$ cat config.mk
export PLATFORM = asap7
export DESIGN_NAME = texture_bilinear_filter
export DESIGN_NICKNAME = d
export VERILOG_FILES = /design/src/rtl/rasterix_tex_pkg.sv /design/src/rtl/tex_lerp8.sv /design/src/rtl/texture_bilinear_filter.sv
export SDC_FILE = /design/constraint.sdc
export NUM_CORES = 1
export LEC_CHECK = 0
export ABC_AREA = 1
export BUFFER_PORTS_ARGS = -buffer_cell BUFx2_ASAP7_75t_R
export CAP_MARGIN = 20
export CORE_AREA = 2 2 19.3 19.5
export CORNER = TC
export DETAILED_ROUTE_END_ITERATION = 16
export DIE_AREA = 0 0 21.3 21.5
export GPL_ROUTABILITY_DRIVEN = 0
export PLACE_DENSITY = 0.66
export SYNTH_ARGS = -nofsm -noshare
export SYNTH_HDL_FRONTEND = slang
export SYNTH_SLANG_ARGS = --single-unit
$ cat constraint.sdc
# times in ps, capacitances in fF
create_clock -name aclk -period 407 [get_ports aclk]
set_input_delay 61.05 -clock aclk [delete_from_list [all_inputs] [get_ports aclk]]
set_output_delay 61.05 -clock aclk [all_outputs]
set_load 1 [all_outputs]
$ cat src/rtl/rasterix_tex_pkg.sv
// Shared texture-path definitions: texel geometry, Q0.8 weight type and channel slicing.
// Used by the texture sampler, texel buffer and the bilinear filter.
package rasterix_tex_pkg;

  localparam int PIXEL_WIDTH   = 32;
  localparam int CHANNEL_WIDTH = 8;
  localparam int NUM_CHANNELS  = 4;
  localparam int WEIGHT_WIDTH  = 8;

  typedef logic [CHANNEL_WIDTH-1:0] channel_t;
  typedef logic [WEIGHT_WIDTH-1:0]  weight_t;

  // Channel 0 is the least significant byte (A); channel 3 is R.
  function automatic channel_t get_channel(input logic [PIXEL_WIDTH-1:0] px, input int idx);
    return px[idx*CHANNEL_WIDTH +: CHANNEL_WIDTH];
  endfunction

endpackage

$ cat src/rtl/tex_lerp8.sv
// Combinational 8-bit linear interpolation: y = (a*(256-w) + b*w) >> 8, truncating.
// The 16-bit sum peaks at 255*256, so the result always fits in 8 bits.
module tex_lerp8
  import rasterix_tex_pkg::*;
(
  input  channel_t a_i,
  input  channel_t b_i,
  input  weight_t  w_i,
  output channel_t y_o
);

  localparam logic [WEIGHT_WIDTH:0] W_ONE = {1'b1, {WEIGHT_WIDTH{1'b0}}};
  localparam int ACC_WIDTH = 2 * CHANNEL_WIDTH;

  logic [WEIGHT_WIDTH:0] w_inv;
  logic [ACC_WIDTH-1:0]  acc;

  assign w_inv = W_ONE - {1'b0, w_i};
  assign acc   = ({{(ACC_WIDTH-CHANNEL_WIDTH){1'b0}}, a_i} * {{(ACC_WIDTH-WEIGHT_WIDTH-1){1'b0}}, w_inv})
               + ({{(ACC_WIDTH-CHANNEL_WIDTH){1'b0}}, b_i} * {{(ACC_WIDTH-WEIGHT_WIDTH){1'b0}}, w_i});
  assign y_o   = channel_t'(acc >> CHANNEL_WIDTH);

endmodule

$ cat src/rtl/texture_bilinear_filter.sv
// Three-stage bilinear filter of a 2x2 RGBA8888 quad with whole-pipeline stall and sideband tag.
// Blend arithmetic is built only with TEXTURE_BILINEAR_FILTER_EN; otherwise texel00 passes through at equal latency.
module texture_bilinear_filter #(
  parameter int PIXEL_WIDTH = 32,
  parameter int USER_WIDTH  = 16
) (
  input  logic                   aclk,
  input  logic                   reset,
  input  logic                   s_valid,
  output logic                   s_ready,
  input  logic [PIXEL_WIDTH-1:0] s_texel00,
  input  logic [PIXEL_WIDTH-1:0] s_texel01,
  input  logic [PIXEL_WIDTH-1:0] s_texel10,
  input  logic [PIXEL_WIDTH-1:0] s_texel11,
  input  logic [15:0]            s_subCoordS,
  input  logic [15:0]            s_subCoordT,
  input  logic                   s_enableBilinear,
  input  logic [USER_WIDTH-1:0]  s_user,
  output logic                   m_valid,
  input  logic                   m_ready,
  output logic [PIXEL_WIDTH-1:0] m_texel,
  output logic [USER_WIDTH-1:0]  m_user
);
  import rasterix_tex_pkg::*;

  logic                   advance;
  logic                   p1_valid_q, p2_valid_q, m_valid_q;
  logic [USER_WIDTH-1:0]  p1_user_q, p2_user_q, m_user_q;
  logic [PIXEL_WIDTH-1:0] p1_top_d, p1_top_q;
  logic [PIXEL_WIDTH-1:0] p2_texel_d, p2_texel_q;
  logic [PIXEL_WIDTH-1:0] m_texel_q;

  // Whole pipeline moves together; bubbles are never squeezed out.
  assign advance = !m_valid_q || m_ready;
  assign s_ready = advance;

`ifdef TEXTURE_BILINEAR_FILTER_EN
  weight_t                ws_d, wt_d, p1_wt_q;
  logic [PIXEL_WIDTH-1:0] p1_bot_d, p1_bot_q;

  // Zero weights make every lerp return its first operand, i.e. texel00 in nearest mode.
  assign ws_d = s_enableBilinear ? weight_t'(s_subCoordS[15:8]) : '0;
  assign wt_d = s_enableBilinear ? weight_t'(s_subCoordT[15:8]) : '0;

  for (genvar ch = 0; ch < NUM_CHANNELS; ch++) begin : g_ch
    tex_lerp8 u_p1_top (
      .a_i (get_channel(s_texel00, ch)),
      .b_i (get_channel(s_texel01, ch)),
      .w_i (ws_d),
      .y_o (p1_top_d[ch*CHANNEL_WIDTH +: CHANNEL_WIDTH])
    );
    tex_lerp8 u_p1_bot (
      .a_i (get_channel(s_texel10, ch)),
      .b_i (get_channel(s_texel11, ch)),
      .w_i (ws_d),
      .y_o (p1_bot_d[ch*CHANNEL_WIDTH +: CHANNEL_WIDTH])
    );
    tex_lerp8 u_p2 (
      .a_i (get_channel(p1_top_q, ch)),
      .b_i (get_channel(p1_bot_q, ch)),
      .w_i (p1_wt_q),
      .y_o (p2_texel_d[ch*CHANNEL_WIDTH +: CHANNEL_WIDTH])
    );
  end

  always_ff @(posedge aclk or posedge reset) begin
    if (reset) begin
      p1_bot_q <= '0;
      p1_wt_q  <= '0;
    end else if (advance && s_valid) begin
      p1_bot_q <= p1_bot_d;
      p1_wt_q  <= wt_d;
    end
  end
`else
  logic unused_filter_inputs;

  assign unused_filter_inputs = ^{s_texel01, s_texel10, s_texel11,
                                  s_subCoordS, s_subCoordT, s_enableBilinear};
  assign p1_top_d   = s_texel00;
  assign p2_texel_d = p1_top_q;
`endif

  // NOTE: non-blocking assignments let each stage capture the previous stage's pre-edge value.
  always_ff @(posedge aclk or posedge reset) begin
    if (reset) begin
      p1_valid_q <= 1'b0;
      p2_valid_q <= 1'b0;
      m_valid_q  <= 1'b0;
      p1_user_q  <= '0;
      p2_user_q  <= '0;
      m_user_q   <= '0;
      p1_top_q   <= '0;
      p2_texel_q <= '0;
      m_texel_q  <= '0;
    end else if (advance) begin
      p1_valid_q <= s_valid;
      p2_valid_q <= p1_valid_q;
      m_valid_q  <= p2_valid_q;
      if (s_valid) begin
        p1_user_q <= s_user;
        p1_top_q  <= p1_top_d;
      end
      if (p1_valid_q) begin
        p2_user_q  <= p1_user_q;
        p2_texel_q <= p2_texel_d;
      end
      if (p2_valid_q) begin
        m_user_q  <= p2_user_q;
        m_texel_q <= p2_texel_q;
      end
    end
  end

  assign m_valid = m_valid_q;
  assign m_texel = m_texel_q;
  assign m_user  = m_user_q;

endmodule

# Yosys cells after proc, flatten, opt, wreduce, memory -nomap -nowiden
# Index checks and enable logic that the tools add are counted.
[word_totals] regBits=147 latchBits=0 ram_bits=0 rom_bits=0 output_inout_bits=50 memories=0
[classes] addsub=0 n_mul=0 n_div=0 order_cmp=0 n_eq_ne=0 n_shift=0 muxes=0 bitwise=0 n_reduce_logical=5
[op_table] operator="$reduce_and A2 Y1" n=3
[op_table] operator="$logic_not A1 Y1" n=1
[op_table] operator="$logic_or A1 B1 Y1" n=1

# Longest topological paths before layout
# Gate-level depths: netlist (run 1).
[depth] word_depth=3 depth_mapped=5 mapped_depth_nobuf=3

# Least setup slack after synthesis (run 1)
# No wires, ideal clock.
[synth_path] path_kind="reg-to-reg" start="register m_valid_q, in the netlist m_valid" end="register m_texel_q[10], in the netlist m_texel[10]" arrival_ps=181.3 required_ps=380.1 path_slack_ps=198.8 path_stages_with_launch=6 n_path_buf=2 period_less_slack_ps=208.2 path_cell_list="DFFASRHQNx1 -> NOR2x2 -> BUFx4f -> BUFx3 -> OAI21x1 -> OAI21x1"
[synth_via] elab_chain_cells=3
[synth_rtl] item="start: declaration" line_no="texture_bilinear_filter.sv:27" source="logic p1_valid_q, p2_valid_q, m_valid_q;"
[synth_rtl] item="start signal: assignment" line_no="texture_bilinear_filter.sv:99" source="m_valid_q <= p2_valid_q;"
[synth_rtl] item="$logic_not A1 Y1" line_no="texture_bilinear_filter.sv:34" source="assign advance = !m_valid_q || m_ready;"
[synth_rtl] item="$logic_or A1 B1 Y1" line_no="texture_bilinear_filter.sv:34"
[synth_rtl] item="$reduce_and A2 Y1 (no line)"
[synth_rtl] item="end signal: assignment" line_no="texture_bilinear_filter.sv:110" source="m_texel_q <= p2_texel_q;"
[synth_rtl] item="end: declaration" line_no="texture_bilinear_filter.sv:31" source="logic [PIXEL_WIDTH-1:0] m_texel_q;"
# Every way passes these cells.
# A chain may end at the register's enable or synchronous reset.

# Final worst setup path (run 1)
[layout_path] start="register m_valid_q, in the netlist m_valid" end="output port s_ready"
[layout_via] elab_chain_cells=2
[layout_rtl] item="$logic_not A1 Y1" line_no="texture_bilinear_filter.sv:34"
[layout_rtl] item="$logic_or A1 B1 Y1" line_no="texture_bilinear_filter.sv:34"
[layout_rtl] item="end: declaration" line_no="texture_bilinear_filter.sv:10" source="output logic s_ready,"
# Every way passes these cells.

==> flow_metrics.tcl, run 1 <==
set metrics [dict create \
    status "finished, final reports clean" \
    rr_worst_depth 4 \
    power_frac_clock 0.228 \
    worstMarginPinSlew_ps 220 \
    cts-buffers-inserted 17 \
    final_antenna_net_count 0 \
    grt-ovfl-total 0 \
    hpwl_um 1320 \
    endpoint_kind "primary output" \
    finalCritPeriodShare 0.784 \
    synth_area_per_cell_um2 0.150 \
    first_iter_violations 114 \
    diodes 0 \
    netlist.area_leader.share 0.541 \
    holdPathStages 4 \
    hold_class "in -> reg" \
    irDropWorstVdd_mv 4.72 \
    die_x_um 21.3 \
    cts_tree "done" \
    yosys-top-cells-area "DFFASRHQNx1, OAI21x1, INVx1" \
    synthFlopType "DFFASRHQNx1" \
    required_ps 346 \
    yosysMostFrequentCell "OAI21x1" \
    grt_util_all_layers 0.0550 \
    seqPwrFrac 0.401 \
    synth_top_area_cell "DFFASRHQNx1" \
    rows 64 \
    async_flop_share 1.00 \
    cts_max_path_buffers 2 \
    max_cap_violations 0 \
    fin_crit_ps 319 \
    clkTransAtPathRegs_ps 17 \
    synthDistinctLibCells 15 \
    final_max_slew_viol_count 0 \
    vias 6479 \
    synthCells 687 \
    grt_pass1_wl_um 3230 \
    rsz0062_at_grt "false" \
    grt_max_degree 69 \
    hp-start "s_user[4]" \
    cp_max_fo 14 \
    vias_per_cell 5.84 \
    drc 0 \
    critical_path_class "reg -> out" \
    tns_ps 0 \
    switching_power_mw 0.699 \
    fmax_mhz 3130 \
    firstDrtPassIters 3 \
    skew_ps 5.13 \
    io_pins 231 \
    routed_wl_um 1990 \
    p_int_mw 1.06 \
    total_power_mw 1.76 \
    cts_max_level 4 \
    synthToLayoutAreaGrowth_pct 22.9 \
    cp.arrival_ps 258 \
    root_buffer "BUFx4" \
    cts_setup_buffers 0 \
    p_leak_nw 75.8 \
    wl_per_cell_um 1.79 \
    synth-warning-count 1 \
    ys_top_cells_by_count "OAI21x1, INVx1, DFFASRHQNx1" \
    r2r_end "p2_user_q[13]$_DFFE_PP0P_" \
    placement.io_buffers 101 \
    setup_viol 0 \
    power_frac_comb 0.371 \
    first_global_vias 6107 \
    die_area_um2 458 \
    ys_seq_area_frac 0.541 \
    clkSinkCount 147 \
    drive_above_1_share 0.207 \
    finalNetCount 1149 \
    syn_area_um2 103 \
    swShare 0.398 \
    ys_ff_latch 147 \
    p_per_area_nw_per_um2 13900 \
    min_to "p1_user_q[4]$_DFFE_PP0P_" \
    clk_latency_ps 86 \
    start_util 0.346 \
    slew_headroom 0.313 \
    startpoint_type "flip-flop" \
    hold_violations 0 \
    die_h_um 21.5 \
    core_um2 298 \
    r2r_start "m_valid$_DFFE_PP0P_" \
    reg2reg_setup_slack_ps 117 \
]
-- layout by cell type, fill, tap and decap left out --
master	instances
AO21x2	3
BUFx10	19
BUFx2	152
BUFx3	7
BUFx4	1
BUFx6f	5
BUFx8	2
DFFASRHQNx1	147
INVx1	193
INVx2	3
INVx3	2
INVx4	5
INVx6	3
NAND2x1	1
NOR2x2	1
OAI21x1	290
TIEHIx1	147
-- critical path, stage by stage (launching register included) --
cell and delay (ps):
DFFASRHQNx1 72, NOR2x2 46, INVx2 26, BUFx2 29
-- worst max-delay path by stage --
stage               slack [ps]                          to           startpoint  cells past startpoint
floorplan                  155      m_texel[0]$_DFFE_PP0P_                reset                      1
global placement           126  p2_texel_q[29]$_DFFE_PP0P_              m_ready                      5
detailed placement         126  p2_texel_q[29]$_DFFE_PP0P_              m_ready                      5
CTS                         81                     s_ready  m_valid$_DFFE_PP0P_                      3
global route                74                     s_ready  m_valid$_DFFE_PP0P_                      3
finish                      88                     s_ready  m_valid$_DFFE_PP0P_                      3
-- timing repair --
item,in CTS,in global routing
hold buffers,49,0
resized for setup,0,0
hold endpoints to repair,60,0
-- per-layer routing --
layer	global-route usage	wire [µm]
M7	0	0
M6	0	0
M5	0.0179	85
M4	0.0177	138
M3	0.115	1020
M2	0.116	748
-- flip-flops by register name, summed over array words and instances, names as in the netlist --
name        cells
m_user         16
p2_valid_q      1
p1_top_q       32
p2_user_q      16
m_valid         1
p1_valid_q      1
p2_texel_q     32
m_texel        32
p1_user_q      16
-- power groups by stage --
stage / logic (mW) / clock network (mW) / registers (mW)
finish: 0.652 / 0.400 / 0.705
global route: 0.703 / 0.421 / 0.715
CTS: 0.665 / 0.408 / 0.707
detailed placement: 0.656 / 0 / 0.716
global placement: 0.649 / 0 / 0.714
floorplan: 0.549 / 0 / 0.708
-- kinds of logic after synthesis --
group / after synthesis / synth area share
AND/OR/NAND/NOR: 2 / 0.00226
AO/OA/AOI/OAI: 293 / 0.331
other: 1 / 0.000425
flip-flops: 147 / 0.541
buffers and inverters: 244 / 0.125
-- final cells by class --
type | instances | area, µm²
tap | 128 | 3.73
timing repair buffer | 163 | 12.5
fill | 1534 | 171
clock inverter | 9 | 0.846
inverter | 197 | 8.70
tie | 147 | 6.43
multi-input combinational | 295 | 34.4
clock buffer | 23 | 4.27
sequential | 147 | 55.7
-- per-stage QoR --
stage	hold slack [ps]	worst slack, ps	cell area [µm²]	instances	utilization
4_1_cts	5.50	80.6	127	1109	0.425
3_3_place_gp	55.3	126	118	1028	0.396
2_1_floorplan	54.7	155	109	833	-
5_1_grt	4.30	73.6	127	1109	0.425
6_report	9.52	87.9	127	1109	0.425
3_5_place_dp	55.5	126	118	1028	0.396
Note: power is estimated with default switching activity, not from simulation.
==> run 2, diff against run 1 <==
--- a/config.mk
+++ b/config.mk
@@ -13,7 +13,7 @@
 export DETAILED_ROUTE_END_ITERATION = 16
 export DIE_AREA = 0 0 21.3 21.5
 export GPL_ROUTABILITY_DRIVEN = 0
-export PLACE_DENSITY = 0.66
+export PLACE_DENSITY = 0.64
 export SYNTH_ARGS = -nofsm -noshare
 export SYNTH_HDL_FRONTEND = slang
 export SYNTH_SLANG_ARGS = --single-unit
==> constraint.sdc (replaced) <==
# times in ps, capacitances in fF
create_clock -name aclk -period 315 [get_ports aclk]
set_input_delay 47.25 -clock aclk [delete_from_list [all_inputs] [get_ports aclk]]
set_output_delay 47.25 -clock aclk [all_outputs]
set_load 1 [all_outputs]
==> flow_metrics.tcl, run 2 (synthesis results as in run 1) <==
set metrics [dict create \
    status "finished, final reports clean" \
    multi_input_area_um2 34.4 \
    clk_latency_ps 86 \
    vias 6649 \
    placement.io_buffers 101 \
    grt_util_all_layers 0.0569 \
    first_iter_violations 96 \
    cts_setup_buffers 0 \
    cts_max_level 4 \
    total_power_mw 2.27 \
    final_cell_mix "OAI21x1, BUFx2, INVx1, DFFASRHQNx1, TIEHIx1" \
    clkTransAtPathRegs_ps 16 \
    drc 0 \
    vias_per_cell 5.74 \
    diodes 0 \
    cts_max_path_buffers 2 \
    crit_path_start "m_valid$_DFFE_PP0P_" \
    core_um2 298 \
    hold_class "in -> reg" \
    p_per_area_nw_per_um2 17400 \
    path_cells "NOR2x2 -> INVx2 -> BUFx2" \
    clkSinkCount 147 \
    layout_commonest_cell "OAI21x1" \
    hp-start "m_ready" \
    cts-buffers-inserted 17 \
    synthToLayoutAreaGrowth_pct 26.5 \
    grt_max_degree 105 \
    firstDrtPassIters 3 \
    die_area_um2 458 \
    endpoint_kind "primary output" \
    cp_slowest_cell "DFFASRHQNx1" \
    grt-ovfl-total 0 \
    setup_viol 0 \
    cp.arrival_ps 227 \
    max_cap_violations 0 \
    wl_per_cell_um 1.75 \
    die_x_um 21.3 \
    irDropWorstVdd_mv 6.71 \
    worstMarginPinSlew_ps 224 \
    drive_above_1_share 0.245 \
    start_util 0.346 \
    rows 64 \
    hpwl_um 1290 \
    finalCritPeriodShare 0.869 \
    required_ps 268 \
    slew_headroom 0.300 \
    startpoint_type "flip-flop" \
    seq_area_um2 55.7 \
    critical_path_class "reg -> out" \
    tns_ps 0 \
    cts_tree "done" \
    final_max_slew_viol_count 0 \
    nFillCells 1477 \
    fin_crit_ps 274 \
    p_leak_nw 79.5 \
    hold_violations 0 \
    finalNetCount 1198 \
    first_global_vias 6397 \
    r2r_start "m_valid$_DFFE_PP0P_" \
    cp_max_fo 4 \
    routed_wl_um 2020 \
    fmax_mhz 3650 \
    max_stage_delay_ps 70 \
    final_antenna_net_count 0 \
    io_pins 231 \
    root_buffer "BUFx4" \
    skew_ps 5.58 \
    grt_pass1_wl_um 3330 \
    rsz0062_at_grt "false" \
    die_h_um 21.5 \
]
-- run 2: changes by cell type in the layout (fill, tap and decap cells not counted), sizes merged --
| cell | before | now |
|---|---|---|
| INV | 206 | 207 |
| BUF | 186 | 234 |
-- run 2: where the power goes --
group	switching [mW]	leakage, nW	internal (mW)
Sequential	0.120	24.5	0.791
Clock	0.231	6.92	0.273
Combinational	0.558	48.1	0.299
Total	0.909	79.5	1.36
-- run 2: worst paths after layout --
check | endpoint | slack [ps] | cells past startpoint
max | s_ready | 41 | 3
min | m_valid$_DFFE_PP0P_ | 7 | 4
max reg2reg | m_user[7]$_DFFE_PP0P_ | 69 | 4
min reg2reg | p2_texel_q[15]$_DFFE_PP0P_ | 50 | 1
max in group asynchronous | p1_user_q[1]$_DFFE_PP0P_ | 237 | 4
min in group asynchronous | m_texel[5]$_DFFE_PP0P_ | 14 | 4
-- run 2: per-stage QoR --
step	setup slack [ps]	instance area, µm²	util	hold WS (ps)	std cells
after floorplan	77.3	109	-	51.4	833
after global placement	70.9	118	0.397	55.3	1029
after detailed placement	70.2	118	0.397	55.5	1029
after CTS	35.2	130	0.438	2.61	1158
after global routing	30.1	130	0.438	1.25	1158
final	41.2	130	0.438	6.87	1158
-- run 2: repair_timing --
action                                 4_1_cts  5_1_grt
hold buffers                                97        0
endpoints found under the hold margin       56        0
gates resized for setup                      0        0
-- run 2: metal layers --
metal  track usage  wire length [µm]  share of wire
M2           0.119               749           0.37
M3           0.117              1020           0.50
M4          0.0200               160          0.079
M7               0                 0              0
M6               0                 0              0
M5          0.0213                92          0.045
-- run 2: final cells by class --
class | count | area share
inverters | 197 | 0.0668
tie cells | 147 | 0.0494
repair buffers | 212 | 0.126
clock buffers | 22 | 0.0307
clock inverters | 10 | 0.00694
flip-flops and latches | 147 | 0.428
multi-input cells | 295 | 0.264
well taps | 128 | 0.0287
-- run 2: critical path: cells and delay by family (launching register included) --
family / cells / cell delay, ps
DFF: 1 / 70
buffers and inverters: 2 / 45
and+or+nand+nor: 1 / 27
==> run 3, diff against run 2 <==
--- a/config.mk
+++ b/config.mk
@@ -8,12 +8,12 @@
 export ABC_AREA = 1
 export BUFFER_PORTS_ARGS = -buffer_cell BUFx2_ASAP7_75t_R
 export CAP_MARGIN = 20
-export CORE_AREA = 2 2 19.3 19.5
+export CORE_AREA = 2 2 17.3 17.5
 export CORNER = TC
 export DETAILED_ROUTE_END_ITERATION = 16
-export DIE_AREA = 0 0 21.3 21.5
+export DIE_AREA = 0 0 19.3 19.5
 export GPL_ROUTABILITY_DRIVEN = 0
-export PLACE_DENSITY = 0.64
+export PLACE_DENSITY = 0.76
 export SYNTH_ARGS = -nofsm -noshare
 export SYNTH_HDL_FRONTEND = slang
 export SYNTH_SLANG_ARGS = --single-unit
==> flow_metrics.tcl, run 3 (synthesis results as in run 1) <==
set metrics [dict create \
    required_ps 268 \
    vias_per_cell 5.85 \
    status "complete, but fails checks" \
    m2_length_um 661 \
    cts_tree "done" \
    root_buffer "BUFx4" \
    clkTransAtPathRegs_ps 15 \
    startpoint_type "flip-flop" \
    setup_ws_ps 42.9 \
    first_iter_violations 144 \
    r2r_end "m_texel[9]$_DFFE_PP0P_" \
    switching_power_mw 0.887 \
    route.m3.wl_um 960 \
    cts_max_path_buffers 2 \
    hpwl_um 1240 \
    start_util 0.447 \
    finalCritPeriodShare 0.864 \
    p_int_mw 1.39 \
    firstDrtPassIters 3 \
    grt_util_all_layers 0.0639 \
    critical_path_class "reg -> out" \
    cts-buffers-inserted 17 \
    routed_wl_um 1890 \
    power_frac_clock 0.226 \
    dr_wl_m4_um 184 \
    hold_class "in -> async" \
    final_cell_mix "OAI21x1, BUFx2, INVx1, DFFASRHQNx1, TIEHIx1" \
    rsz0062_at_grt "false" \
    cts_max_level 4 \
    final_max_slew_viol_count 0 \
    drive_above_1_share 0.244 \
    reg2reg_setup_slack_ps 72 \
    grt-ovfl-total 0 \
    cp_slowest_cell "DFFASRHQNx1" \
    r2r_start "m_valid$_DFFE_PP0P_" \
    crit_path_start "m_valid$_DFFE_PP0P_" \
    hold_violations 2 \
    wl_per_cell_um 1.66 \
    core_um2 230 \
    endpoint_kind "primary output" \
    max_stage_delay_ps 69 \
    whs_ps -1.34 \
    synthToLayoutAreaGrowth_pct 26.2 \
    rows 56 \
    clkSinkCount 147 \
    setup_viol 0 \
    power_frac_comb 0.374 \
    finalNonFillerCells 1141 \
    cp.arrival_ps 225 \
    finalNetCount 1198 \
    seqPwrFrac 0.400 \
    swShare 0.389 \
    slew_headroom 0.296 \
    failed_checks "hold timing" \
    worstMarginPinSlew_ps 225 \
    tns_ps 0 \
    cts_setup_buffers 0 \
    fin_crit_ps 272 \
    layout_commonest_cell "OAI21x1" \
    dp.cells 1014 \
    grt_max_degree 59 \
    io_pins 231 \
    max_cap_violations 0 \
    die_h_um 19.5 \
    vias 6677 \
    drc 0 \
    final_antenna_net_count 0 \
    die_area_um2 376 \
    p_leak_nw 79.7 \
    clk_latency_ps 83 \
    die_x_um 19.3 \
    path_cells "NOR2x2 -> INVx2 -> BUFx2" \
    grt_pass1_wl_um 3150 \
    pre_cts_ws_ps 70.5 \
    first_global_vias 6281 \
    p_per_area_nw_per_um2 17500 \
    fin_util 0.564 \
    diodes 0 \
    cp_max_fo 4 \
    placement.io_buffers 101 \
    fmax_mhz 3680 \
    skew_ps 4.90 \
    irDropWorstVdd_mv 5.47 \
    rr_worst_depth 4 \
]
## run 3: cell count changes in the layout (fill, tap and decap cells not counted), sizes merged
cell	before	now
INV	207	204
BUF	234	236
## run 3: per-layer routing
layer  global-route usage  vias to the layer above
M7                      0                        -
M6                      0                        0
M5                 0.0210                        2
M4                 0.0219                       79
M3                  0.131                      316
M2                  0.139                     3648
M1                      -                     2632
## run 3: repair_timing
action | CTS | global route
endpoints found under the hold margin | 98 | 1
resized for setup | 0 | 0
hold buffers | 95 | 1
## run 3: per-stage QoR
| stage | power (mW) | cell area [µm²] |
|---|---|---|
| 2_1_floorplan | 1.62 | 109 |
| 3_3_place_gp | 1.76 | 118 |
| 3_5_place_dp | 1.77 | 118 |
| 4_1_cts | 2.30 | 130 |
| 5_1_grt | 2.38 | 130 |
| 6_report | 2.28 | 130 |
## run 3: final cells by class
type                    count  area [µm²]
clock inverters             7       0.539
well taps                 112        3.27
repair buffers            212        16.4
tie cells                 147        6.43
inverters                 197        8.70
fillers                  1202         100
multi-input cells         295        34.4
clock buffers              24        4.55
flip-flops and latches    147        55.7
## run 3: worst max path at each step
stage | end | cells past startpoint
3_3_place_gp | m_texel[10]$_DFFE_PP0P_ | 4
4_1_cts | s_ready | 3
2_1_floorplan | m_texel[0]$_DFFE_PP0P_ | 1
6_report | s_ready | 3
3_5_place_dp | m_texel[10]$_DFFE_PP0P_ | 4
5_1_grt | s_ready | 3
## run 3: critical path, delay by kind of cell (launching register included)
kind,cells,cell delay (ps)
AND/OR/NAND/NOR,1,27
buffers and inverters,2,44
flip-flops,1,69
## run 3: power by group through the flow
stage                     sequential (mW)  combinational (mW)  clock, mW
after floorplan                     0.915               0.709          0
after CTS                           0.914               0.868      0.521
after global placement              0.921               0.837          0
after detailed placement            0.925               0.846          0
after global routing                0.924               0.914      0.537
final                               0.911               0.853      0.514
